==> config.mk <==
export PLATFORM = ihp-sg13g2
export DESIGN_NAME = divider
export DESIGN_NICKNAME = d
export VERILOG_FILES = /design/src/rtl/divider.sv
export SDC_FILE = /design/constraint.sdc
export NUM_CORES = 1
export LEC_CHECK = 0
export ABC_AREA = 1
export ABC_CLOCK_PERIOD_IN_PS = 4450
export BUFFER_PORTS_ARGS = -buffer_cell sg13g2_buf_2
export CAP_MARGIN = 20
export CORE_MARGIN = 30
export CORE_UTILIZATION = 44
export DETAILED_ROUTE_END_ITERATION = 16
export SLEW_MARGIN = 20
export SYNTH_ARGS = -nofsm -noshare
export SYNTH_HDL_FRONTEND = slang
export SYNTH_SLANG_ARGS = --single-unit
==> constraint.sdc <==
create_clock -name i_clk -period 4.45 [get_ports i_clk]
set_input_delay 0.6675 -clock i_clk [delete_from_list [all_inputs] [get_ports i_clk]]
set_output_delay 0.6675 -clock i_clk [all_outputs]
set_load 0.005 [all_outputs]
==> src/rtl/divider.sv <==
// Radix-2 restoring integer divider for RV32M DIV/DIVU/REM/REMU.
// One quotient bit per cycle; valid/ready handshake on request and result.
module divider #(
    parameter int XLEN = 32
) (
    input  logic            i_clk,
    input  logic            i_rst,
    input  logic            i_valid,
    output logic            o_ready,
    input  logic [1:0]      i_op,
    input  logic [XLEN-1:0] i_A,
    input  logic [XLEN-1:0] i_B,
    input  logic            i_kill,
    output logic            o_valid,
    input  logic            i_ready,
    output logic [XLEN-1:0] o_out
);

    localparam int CNT_W = $clog2(XLEN);

    typedef enum logic [1:0] {IDLE, RUN, FIX, DONE} state_t;

    state_t            state_q, state_d;
    logic [CNT_W-1:0]  cnt_q, cnt_d;
    logic              ready_q, ready_d;
    logic              valid_q, valid_d;
    logic [XLEN-1:0]   out_q, out_d;
    logic              rem_op_q, rem_op_d;
    logic              neg_quo_q, neg_quo_d;
    logic              neg_rem_q, neg_rem_d;
    logic [XLEN-1:0]   rem_q, rem_d;
    logic [XLEN-1:0]   quo_q, quo_d;
    logic [XLEN-1:0]   dvs_q, dvs_d;

    logic              accept;
    logic              sign_a, sign_b;
    logic              ovf_case;
    logic [XLEN:0]     shifted;
    logic              ge;
    logic [XLEN-1:0]   diff;

    function automatic logic [XLEN-1:0] cond_neg(input logic [XLEN-1:0] v, input logic neg);
        return neg ? (~v + {{(XLEN-1){1'b0}}, 1'b1}) : v;
    endfunction

    assign accept   = i_valid && ready_q && !i_kill;
    assign sign_a   = !i_op[0] && i_A[XLEN-1];
    assign sign_b   = !i_op[0] && i_B[XLEN-1];
    assign ovf_case = !i_op[0] && (i_A == {1'b1, {(XLEN-1){1'b0}}}) && (i_B == {XLEN{1'b1}});

    // Partial remainder stays below the divisor, so the XLEN-bit difference is exact when ge.
    assign shifted = {rem_q, quo_q[XLEN-1]};
    assign ge      = shifted >= {1'b0, dvs_q};
    assign diff    = shifted[XLEN-1:0] - dvs_q;

    always_comb begin
        state_d   = state_q;
        cnt_d     = cnt_q;
        ready_d   = ready_q;
        valid_d   = valid_q;
        out_d     = out_q;
        rem_op_d  = rem_op_q;
        neg_quo_d = neg_quo_q;
        neg_rem_d = neg_rem_q;
        rem_d     = rem_q;
        quo_d     = quo_q;
        dvs_d     = dvs_q;

        case (state_q)
            IDLE: begin
                if (accept) begin
                    rem_op_d  = i_op[1];
                    neg_quo_d = sign_a ^ sign_b;
                    neg_rem_d = sign_a;
                    ready_d   = 1'b0;
                    if (i_B == '0) begin
                        out_d   = i_op[1] ? i_A : {XLEN{1'b1}};
                        valid_d = 1'b1;
                        state_d = DONE;
                    end else if (ovf_case) begin
                        out_d   = i_op[1] ? '0 : i_A;
                        valid_d = 1'b1;
                        state_d = DONE;
                    end else begin
                        cnt_d   = CNT_W'(XLEN - 1);
                        rem_d   = '0;
                        quo_d   = cond_neg(i_A, sign_a);
                        dvs_d   = cond_neg(i_B, sign_b);
                        state_d = RUN;
                    end
                end
            end
            RUN: begin
                rem_d = ge ? diff : shifted[XLEN-1:0];
                quo_d = {quo_q[XLEN-2:0], ge};
                cnt_d = cnt_q - {{(CNT_W-1){1'b0}}, 1'b1};
                if (cnt_q == '0) begin
                    state_d = FIX;
                end
            end
            FIX: begin
                out_d   = rem_op_q ? cond_neg(rem_q, neg_rem_q) : cond_neg(quo_q, neg_quo_q);
                valid_d = 1'b1;
                state_d = DONE;
            end
            DONE: begin
                if (i_ready) begin
                    valid_d = 1'b0;
                    ready_d = 1'b1;
                    state_d = IDLE;
                end
            end
            default: begin
                state_d = IDLE;
                ready_d = 1'b1;
                valid_d = 1'b0;
            end
        endcase

        // A flush wins over everything, including a pending result handshake.
        if (i_kill) begin
            state_d = IDLE;
            ready_d = 1'b1;
            valid_d = 1'b0;
        end
    end

    always_ff @(posedge i_clk) begin
        if (i_rst) begin
            state_q <= IDLE;
            cnt_q   <= '0;
            ready_q <= 1'b1;
            valid_q <= 1'b0;
            out_q   <= '0;
        end else begin
            state_q <= state_d;
            cnt_q   <= cnt_d;
            ready_q <= ready_d;
            valid_q <= valid_d;
            out_q   <= out_d;
        end
        rem_op_q  <= rem_op_d;
        neg_quo_q <= neg_quo_d;
        neg_rem_q <= neg_rem_d;
        rem_q     <= rem_d;
        quo_q     <= quo_d;
        dvs_q     <= dvs_d;
    end

    assign o_ready = ready_q;
    assign o_valid = valid_q;
    assign o_out   = out_q;

endmodule
# Yosys cells after proc, flatten, opt, wreduce, memory -nomap -nowiden
# Cells that the tools add are included.
[classes] n_addsub=6 multipliers=0 div=0 n_lt_le_gt_ge=1 n_eq_ne=11 shifts=0 n_mux=38 n_bitwise=7 n_reduce_logical=23
[op_table] operator="$mux W32" count=17
[op_table] operator="$pmux W32 S2" count=3
[op_table] operator="$add A32 B1 Y32 const B" count=4
[op_table] operator="$not A32 Y32" count=4
[op_table] operator="$eq A32 B32 Y1 const B" count=2
[op_table] operator="$ge A33 B32 Y1" count=1
[op_table] operator="$logic_not A32 Y1" count=1
[op_table] operator="$sub A32 B32 Y32" count=1
[op_table] operator="$mux W5" count=3
[op_table] operator="$reduce_and A4 Y1" count=3
[op_table] operator="$mux W2" count=5
[op_table] operator="$ne A2 B2 Y1 const B" count=5
[op_table] operator="$pmux W5 S2" count=1
[op_table] operator="$reduce_and A3 Y1" count=3
[op_table] operator="$pmux W2 S4" count=1
[op_table] operator="$logic_and A1 B1 Y1" count=6
[op_table] operator="$mux W1" count=6
[op_table] operator="$reduce_bool A2 Y1" count=3
[op_table] operator="$logic_not A5 Y1" count=1
[op_table] operator="$sub A5 B1 Y5 const B" count=1
[op_table] operator="$eq A2 B2 Y1 const B" count=2
[op_table] operator="$ne A3 B3 Y1 const B" count=1
[op_table] operator="$pmux W1 S3" count=1
[op_table] operator="$reduce_bool A3 Y1" count=1
[op_table] operator="8 further kinds" count=10
[word_totals] regBits=140 latch_bits=0 ramBits=0 mem_bits_ro=0 out_inout_bits=34 n_memories=0

# Longest topological paths before layout
# Gate-level depths: netlist of run 1.
[depth] ltp_word=7 mapped_depth=37 mapped_depth_nobuf=37

# Least setup slack after synthesis of run 1
# No wires, ideal clock.
[synth_timing] kind="input to register" start="in i_B[2]" end="reg dvs_q[30]" t_arrival_ns=3.253 required_time_ns=4.327 slack_ns=1.074 cell_stages=32 path_cell_list="inv_2 > nand4_1 > nor2_1 > nand2b_1 > nor2_2 > nand3_1 > nor2_2 > nand2b_2 > nor2_2 > nand2b_1 > nor3_2 > nand2b_2 > nor2_2 > nand2b_1 > nor3_2 > nand2_2 > nor2_2 > nand3_1 > nand2b_1 > nand2b_1 > nor2_2 > nand3_1 > nor3_1 > inv_1 > nor2_2 > nor2_2 > nand3_1 > nor2_2 > buf_8 > buf_8 > buf_4 > a21oi_1"
[synth_between] elab_chain_cells=4 word_cells_on_any_way=9 classes_between="add/sub: 1; eq/ne: 1; mux: 1; bitwise: 3; reduce/logical: 3"
[synth_rtl] item="start: declaration" line="12" rtl="input logic [XLEN-1:0] i_B,"
[synth_rtl] item="branches (longest 4 deep; another with $add A32 B1 Y32)"
[synth_rtl] item="end signal: assignment" line="147" rtl="dvs_q <= dvs_d;"
[synth_rtl] item="end: declaration" line="33" rtl="logic [XLEN-1:0] dvs_q, dvs_d;"
# Several ways; the timed one is not identified.
# A chain may end at the register's enable or synchronous reset.

==> results of run 1 <==
## layer usage
layer	GRT usage (%)	vias up
Metal2	19.7	4803
Metal3	11.5	228
Metal4	0.113	4
Metal5	0	-
Metal1	-	5873
## worst max-delay path by stage
| stage | start | end | slack (ps) | cells past startpoint |
|---|---|---|---|---|
| finish | i_B[1] | quo_q[2] | 560 | 33 |
| global route | i_B[1] | quo_q[2] | 140 | 33 |
| CTS | i_A[0] | o_out[7] | 620 | 34 |
| detailed placement | i_A[0] | o_out[7] | 240 | 34 |
| global placement | i_A[0] | o_out[8] | 310 | 34 |
| floorplan | i_B[2] | dvs_q[30] | 1070 | 32 |
## synthesized netlist by cell type
master,count
and3_1,2
nand3b_1,10
inv_1,135
nand3_1,74
nor2_1,153
nor3_1,25
buf_8,39
dfrbpq_1,140
nor4_1,4
a21oi_1,194
nor3_2,7
buf_4,14
nor2_2,37
nand2b_1,34
tiehi,1
inv_4,4
nand4_1,9
xor2_1,20
xnor2_1,70
dlygate4sd2_1,1
nand2b_2,3
a21o_1,1
and2_1,4
nand2_2,14
nor2b_1,18
a21oi_2,4
buf_16,1
inv_2,22
buf_1,36
o21ai_1,194
a221oi_1,25
buf_2,1
inv_8,1
nand2_1,246
a22oi_1,38
## stage by stage
step                setup WS, ps  power [mW]
floorplan                   1070        2.53
CTS                          623        4.27
global route                 139        4.45
finish                       564        4.26
detailed placement           238        2.71
global placement             306        2.69
## registers in the layout (all words and copies together), names as in the netlist, 2 cells and up
signal	flops
dvs_q	32
rem_q	32
state_q	2
o_out	32
cnt_q	5
quo_q	32
## power by group through the flow
| stage | registers, mW | logic [mW] | clock network (mW) |
|---|---|---|---|
| floorplan | 1.92 | 0.611 | 0 |
| global placement | 1.95 | 0.740 | 0 |
| detailed placement | 1.95 | 0.755 | 0 |
| CTS | 1.94 | 0.760 | 1.57 |
| global route | 1.95 | 0.861 | 1.64 |
| finish | 1.94 | 0.765 | 1.56 |
## worst reg2reg max path: cells and delay by family (launching register included)
family | cells | stage delay, ps
flops | 1 | 240
buf+inv | 1 | 40
compound gates | 5 | 520
simple gates | 24 | 2540
## area by class of cell
type	instances	area, sq um	area share [%]
Multi-Input combinational cell	1186	11000	47.4
Timing Repair Buffer	217	1790	7.72
Clock buffer	49	1500	6.49
Tie cell	140	1020	4.38
Inverter	162	956	4.13
Sequential cell	140	6860	29.6
Clock inverter	12	65.3	0.282
## cell families after synthesis
family                    count (synthesis)  synth area share (%)
AOI/OAI and AO/OA                       456                  21.6
buffers and inverters                   254                  11.9
other                                     1                0.0358
DFF                                     140                  33.9
xor gates and xnor gates                 90                  6.45
and+or+nand+nor                         640                  26.2
==> results.cfg, run 1 <==
[worst_setup_path]
startpoint_type = primary input
path_delay_family = simple AND/OR/NAND/NOR gates
cp.arrival_ps = 4120
required_ps = 4690
r2r-end = o_out[31]
path_buf_inv = 5
rr_worst_depth = 30
end_kind = flip-flop
r2r_setup_slack_ps = 1010
cp_max_fo = 8
slowest_delay_ps = 210
worstSetupPathType = primary input to flip-flop
crit_path_frequent_cell = nor2_2
reg2reg_from = rem_q[1]
crit_path_top_delay_cell = nor2_2

[final_layout]
final_core_util_pct = 51.1
drive_above_1_share_pct = 13.3
fin_nets = 1967
layout_commonest_cell = nand2_1
nFillCells = 2765
finalNonFillerCells = 1906
finish.instance_area_sq_mm = 0.0232
area_growth_pct = 14.4
num_antenna_cells = 0
layout_common_cells = 246 x nand2_1, 194 x o21ai_1, 194 x a21oi_1

[clock_tree]
cts_hold_buf = 0
cts_sinks = 140
root_buffer = buf_8
clk_latency_ps = 370
clock_path_buffers = 3
cts_resized = 0
h-tree-depth = 5
numCtsBuffers = 49
cts_tree = built
postCtsSetupBuffers = 0
clk_pin_slew_ps = 30

[pwr]
ir_drop_mv = 7.44
p_sw_mw = 1.05
swShare_pct = 24.6
power.density_mw_per_mm2 = 184
p_int_mw = 3.22
p_comb_share_pct = 17.9
power.leakage_nw = 1480
seqPwrFrac_pct = 45.5
p_clk_share_pct = 36.6

[synth]
yosys_warnings = 1
synth_area_leader_cell = dfrbpq_1
synth.top_cells.by_area = dfrbpq_1 34%, nand2_1 8.8%, a21oi_1 8.7%, o21ai_1 8.7%, nor2_1 5.5%
syn-instance-count = 1581
ys_seq_area_share_pct = 33.9
syn_area_per_cell_sq_um = 12.8
ys_ff_latch = 140
synth.distinct_cells = 35
synth_top_area_share_pct = 33.9
syn_area_sq_mm = 0.0203

[sta]
finalHoldViolCount = 0
timing.slew.headroom_pct = 82.0
setup_violations = 0
clock.fmax_mhz = 257
holdWs_ps = 290
grt_setup_unrepaired = false
max_slew.worst_pin.slew_ps = 450
fin_skew_ps = 6.70
fin_setup_tns_ps = 0
drv_fanout = 1
slew_violations = 0
fin_crit_ps = 3890
period_share_pct = 87.3

[route]
num_vias = 10900
avgViaCountPerCell = 5.72
routed_wl_microns = 44400
ant_nets = 0
wire_per_inst_microns = 23.3
drt_first_iter_violations = 574
drc = 0
top_layer_used = Metal5
first_pass_iters = 5
wl_metal4_microns = 1520
wl_metal2_microns = 24500
wl_metal3_microns = 18400

[place]
gp_congestion = 0.513
place_hpwl_microns = 36700
placed_area_sq_mm = 0.0216
numPlacedInstances = 1845
io_buffers = 104

[grt]
track_usage_pct = 7.62
grt_max_degree = 17
grt_antenna_before_repair = 0
grt_pass1_wl_microns = 68600
grt_pass1_vias = 10700
gr-total-overflow = 0

[worst_hold_path]
holdPathStages = 2
hold_path_class = flip-flop to flip-flop
min_from = o_out[11]
min_to = o_out[11]

[die]
die_x_microns = 275
design.core.area_sq_mm = 0.0453
fp.dieArea_sq_mm = 0.0754
start_util_pct = 44.7
io_pins = 105
num_tap_cells = 0
row_count = 56
die_h_microns = 275

[job]
cap_violations = 0

[status]
violations = fanout limit
status = complete, but fails checks
Note: power is estimated with default switching activity, not from simulation.
==> run 2, diff against run 1 <==
- ABC_CLOCK_PERIOD_IN_PS: 4450 -> 4150
- clock period: 4.45 -> 4.15 ns (I/O delays scaled with it)
==> results.cfg, run 2 (synthesized netlist as in run 1, its figures left out) <==
[sta]
fin_crit_ps = 3820
period_share_pct = 92.2
finalHoldViolCount = 0
clock.fmax_mhz = 261
fin_skew_ps = 5.88
slew_violations = 0
max_slew.worst_pin.slew_ps = 438
setup_violations = 0
fin_setup_tns_ps = 0
timing.slew.headroom_pct = 82.5
drv_fanout = 1
holdWs_ps = 290
grt_setup_unrepaired = false

[place]
gp_congestion = 0.512
io_buffers = 104
place_hpwl_microns = 36600

[grt]
grt_pass1_vias = 10700
grtUsagemetal3_pct = 11.6
gr-total-overflow = 0
track_usage_pct = 7.68
top_usage_layer = Metal2
grt_pass1_wl_microns = 69400
grtUsagemetal2_pct = 19.6
grt_max_degree = 17
use_metal4_pct = 0.327
grt_antenna_before_repair = 0

[route]
wire_per_inst_microns = 23.3
drt_first_iter_violations = 576
num_vias = 11100
ant_nets = 0
avgViaCountPerCell = 5.79
first_pass_iters = 4
routed_wl_microns = 44600
drc = 0

[worst_setup_path]
cp.arrival_ps = 4060
slowest_delay_ps = 180
startpoint_type = primary input
cp_max_fo = 8
worstSetupPathType = primary input to flip-flop
crit_path_top_delay_cell = nand4_1
crit_path_frequent_cell = nand2_1
required_ps = 4390
end_kind = flip-flop

[job]
cap_violations = 0

[final_layout]
drive_above_1_share_pct = 13.0
layout_common_cells = 246 x nand2_1, 194 x o21ai_1, 194 x a21oi_1
fin_nets = 1974
area_growth_pct = 14.6
layout_commonest_cell = nand2_1
nFillCells = 2778
num_antenna_cells = 0

[status]
status = complete, but fails checks
violations = fanout limit

[die]
design.core.area_sq_mm = 0.0453
fp.dieArea_sq_mm = 0.0754
die_x_microns = 275
start_util_pct = 44.7
io_pins = 105
row_count = 56
die_h_microns = 275
num_tap_cells = 0

[clock_tree]
cts_hold_buf = 0
postCtsSetupBuffers = 0
clk_latency_ps = 370
cts_resized = 0
root_buffer = buf_8
clk_pin_slew_ps = 30
numCtsBuffers = 49
clock_path_buffers = 3
h-tree-depth = 5
cts_sinks = 140
cts_tree = built

[pwr]
power.leakage_nw = 1480
ir_drop_mv = 3.52
power.density_mw_per_mm2 = 196

[worst_hold_path]
hold_path_class = flip-flop to flip-flop
==> run 2: report_power, final <==
part | total (mW) | switching, mW | internal (mW)
logic | 0.817 | 0.511 | 0.306
clock network | 1.67 | 0.513 | 1.15
registers | 2.08 | 0.0889 | 1.99
total | 4.56 | 1.11 | 3.45
==> run 2: final timing paths <==
path	startpoint	end	slack [ps]	cells past startpoint
worst max register to register	rem_q[0]	rem_q[6]	670	35
worst max-delay path	i_A[0]	rem_q[22]	330	34
worst min-delay path	o_out[11]	o_out[11]	290	2
worst min register to register	o_out[11]	o_out[11]	290	2
==> run 2: metrics by stage <==
stage          cell area (sq um)  instances  util, %  worst slack [ps]  total power [mW]
6_report                   23200       1913     51.2               325              4.56
5_1_grt                    23200       1913     51.2              25.6              4.77
4_1_cts                    23200       1913     51.2               407              4.57
3_5_place_dp               21600       1852     47.8              15.3              2.90
3_3_place_gp               21600       1852     47.8              95.2              2.88
2_1_floorplan              21300       1720        -               819              2.72
==> run 2: critical path: cells and delay by family <==
family	cells	cell delay (ps)
buffers and inverters	5	470
AND/OR/NAND/NOR	28	2910
AO/OA/AOI/OAI	1	60
==> run 2: layout make-up <==
class / count / area [sq um] / area share [%]
Inverter: 162 / 956 / 4.12
Clock inverter: 12 / 65.3 / 0.281
Clock buffer: 49 / 1500 / 6.48
Sequential cell: 140 / 6860 / 29.5
Timing Repair Buffer: 224 / 1840 / 7.91
Multi-Input combinational cell: 1186 / 11000 / 47.3
Tie cell: 140 / 1020 / 4.38
==> run 2: metal layers <==
metal / part of all wire (%) / wire length, microns / vias to the layer above
Metal1: - / - / 5906
Metal2: 54 / 24100 / 4894
Metal3: 42 / 18600 / 268
Metal4: 4.3 / 1910 / 2
Metal5: 0.027 / 12 / -
==> run 3, diff against run 2 <==
- CORE_UTILIZATION: 44 -> 50
- CTS_BUF_LIST: unset -> sg13g2_buf_16
- PLACE_DENSITY: unset -> 0.69
==> results.cfg, run 3 (synthesized netlist as in run 1, its figures left out) <==
[die]
row_count = 53
design.core.area_sq_mm = 0.0402
die_x_microns = 261
num_tap_cells = 0
fp.dieArea_sq_mm = 0.0683
die_h_microns = 261
io_pins = 105
start_util_pct = 50.4

[worst_setup_path]
path_buf_inv = 4
worstSetupPathType = primary input to flip-flop
reg2reg_from = quo_q[1]
path_delay_family = simple AND/OR/NAND/NOR gates
slowest_delay_ps = 200
crit_path_frequent_cell = nor2_2
cp.arrival_ps = 4000
rr_worst_depth = 36
r2r-end = o_out[31]
crit_path_top_delay_cell = nand4_1
end_kind = flip-flop
required_ps = 4290
cp_max_fo = 7
r2r_setup_slack_ps = 710
startpoint_type = primary input

[sta]
clock.fmax_mhz = 260
slew_violations = 0
period_share_pct = 92.8
drv_fanout = 1
timing.slew.headroom_pct = 80.5
max_slew.worst_pin.slew_ps = 489
finalHoldViolCount = 0
fin_crit_ps = 3850
holdWs_ps = 286
setup_violations = 0
fin_skew_ps = 6.27

[place]
place_hpwl_microns = 35900
io_buffers = 104
gp_congestion = 0.511

[final_layout]
final_core_util_pct = 59.7
fin_nets = 1977
num_antenna_cells = 0
drive_above_1_share_pct = 13.6
area_growth_pct = 18.5
layout_common_cells = 246 x nand2_1, 194 x o21ai_1, 194 x a21oi_1
layout_commonest_cell = nand2_1

[clock_tree]
clock_path_buffers = 3
clk_pin_slew_ps = 20
cts_hold_buf = 0
h-tree-depth = 5
clk_latency_ps = 290
cts_tree = built
cts_sinks = 140
numCtsBuffers = 49
root_buffer = buf_16

[worst_hold_path]
min_from = o_valid
holdPathStages = 2
min_to = o_valid
hold_path_class = flip-flop to flip-flop

[status]
violations = fanout limit
status = complete, but fails checks

[route]
wire_per_inst_microns = 23.2
num_vias = 11100
ant_nets = 0
first_pass_iters = 5
avgViaCountPerCell = 5.82
drc = 0
routed_wl_microns = 44500
drt_first_iter_violations = 562

[grt]
grt_pass1_vias = 10600
grt_max_degree = 17
grt_pass1_wl_microns = 68600
track_usage_pct = 8.41
grt_antenna_before_repair = 0
gr-total-overflow = 0

[job]
cap_violations = 0

[pwr]
power.density_mw_per_mm2 = 218
power.leakage_nw = 1140
ir_drop_mv = 5.66
-- run 3: worst reg2reg max path, delay by kind of cell, from the launching register on --
family,cells,stage delay [ps]
AOI/OAI and AO/OA,5,370
buffers and inverters,5,220
DFF,1,210
and+or+nand+nor,26,2520
-- run 3: layout make-up --
class	instances	area [sq um]
Inverter	162	956
Clock buffer	49	2220
Sequential cell	140	6860
Tie cell	140	1020
Multi-Input combinational cell	1186	11000
Fill cell	2292	16200
Timing Repair Buffer	227	1890
Clock inverter	12	65.3
-- run 3: through the flow --
stage	setup TNS [ps]	setup WS [ps]	cells	power, mW	instance area (sq um)
after CTS	0	340	1913	5.24	24000
after global routing	-225	-29.4	1916	5.44	24000
after floorplan	0	819	1720	2.72	21300
after detailed placement	0	56.6	1852	2.90	21700
final	0	297	1916	5.24	24000
after global placement	0	209	1852	2.88	21700
-- run 3: routing by layer --
metal   track usage (%)  up-vias  routed length (microns)
Metal3             12.7      293                    18400
Metal5                0        -                        0
Metal4           0.0625        0                     1570
Metal2             21.8     4957                    24500
Metal1                -     5896                        -
-- run 3: where the power goes --
| group | total [mW] | internal, mW | switching [mW] |
|---|---|---|---|
| Combinational | 0.820 | 0.307 | 0.513 |
| Clock | 2.34 | 1.72 | 0.619 |
| Sequential | 2.08 | 1.99 | 0.0909 |
| Total | 5.24 | 4.02 | 1.22 |
-- run 3: worst max path at each step --
stage                 from         to  slack, ps  cells past startpoint
finish              i_A[1]   quo_q[7]        300                     32
global route        i_A[1]  quo_q[10]        -30                     32
CTS                 i_A[0]   quo_q[1]        340                     33
detailed placement  i_A[0]   quo_q[1]         60                     33
global placement    i_A[0]   quo_q[8]        210                     33
floorplan           i_B[2]  dvs_q[30]        820                     32
-- run 3: what timing repair did --
item                                   in CTS  in global routing
resized for setup                           0                  4
endpoints found under the hold margin       0                  0
setup endpoints to repair                   0                 62
setup buffers                               0                  3
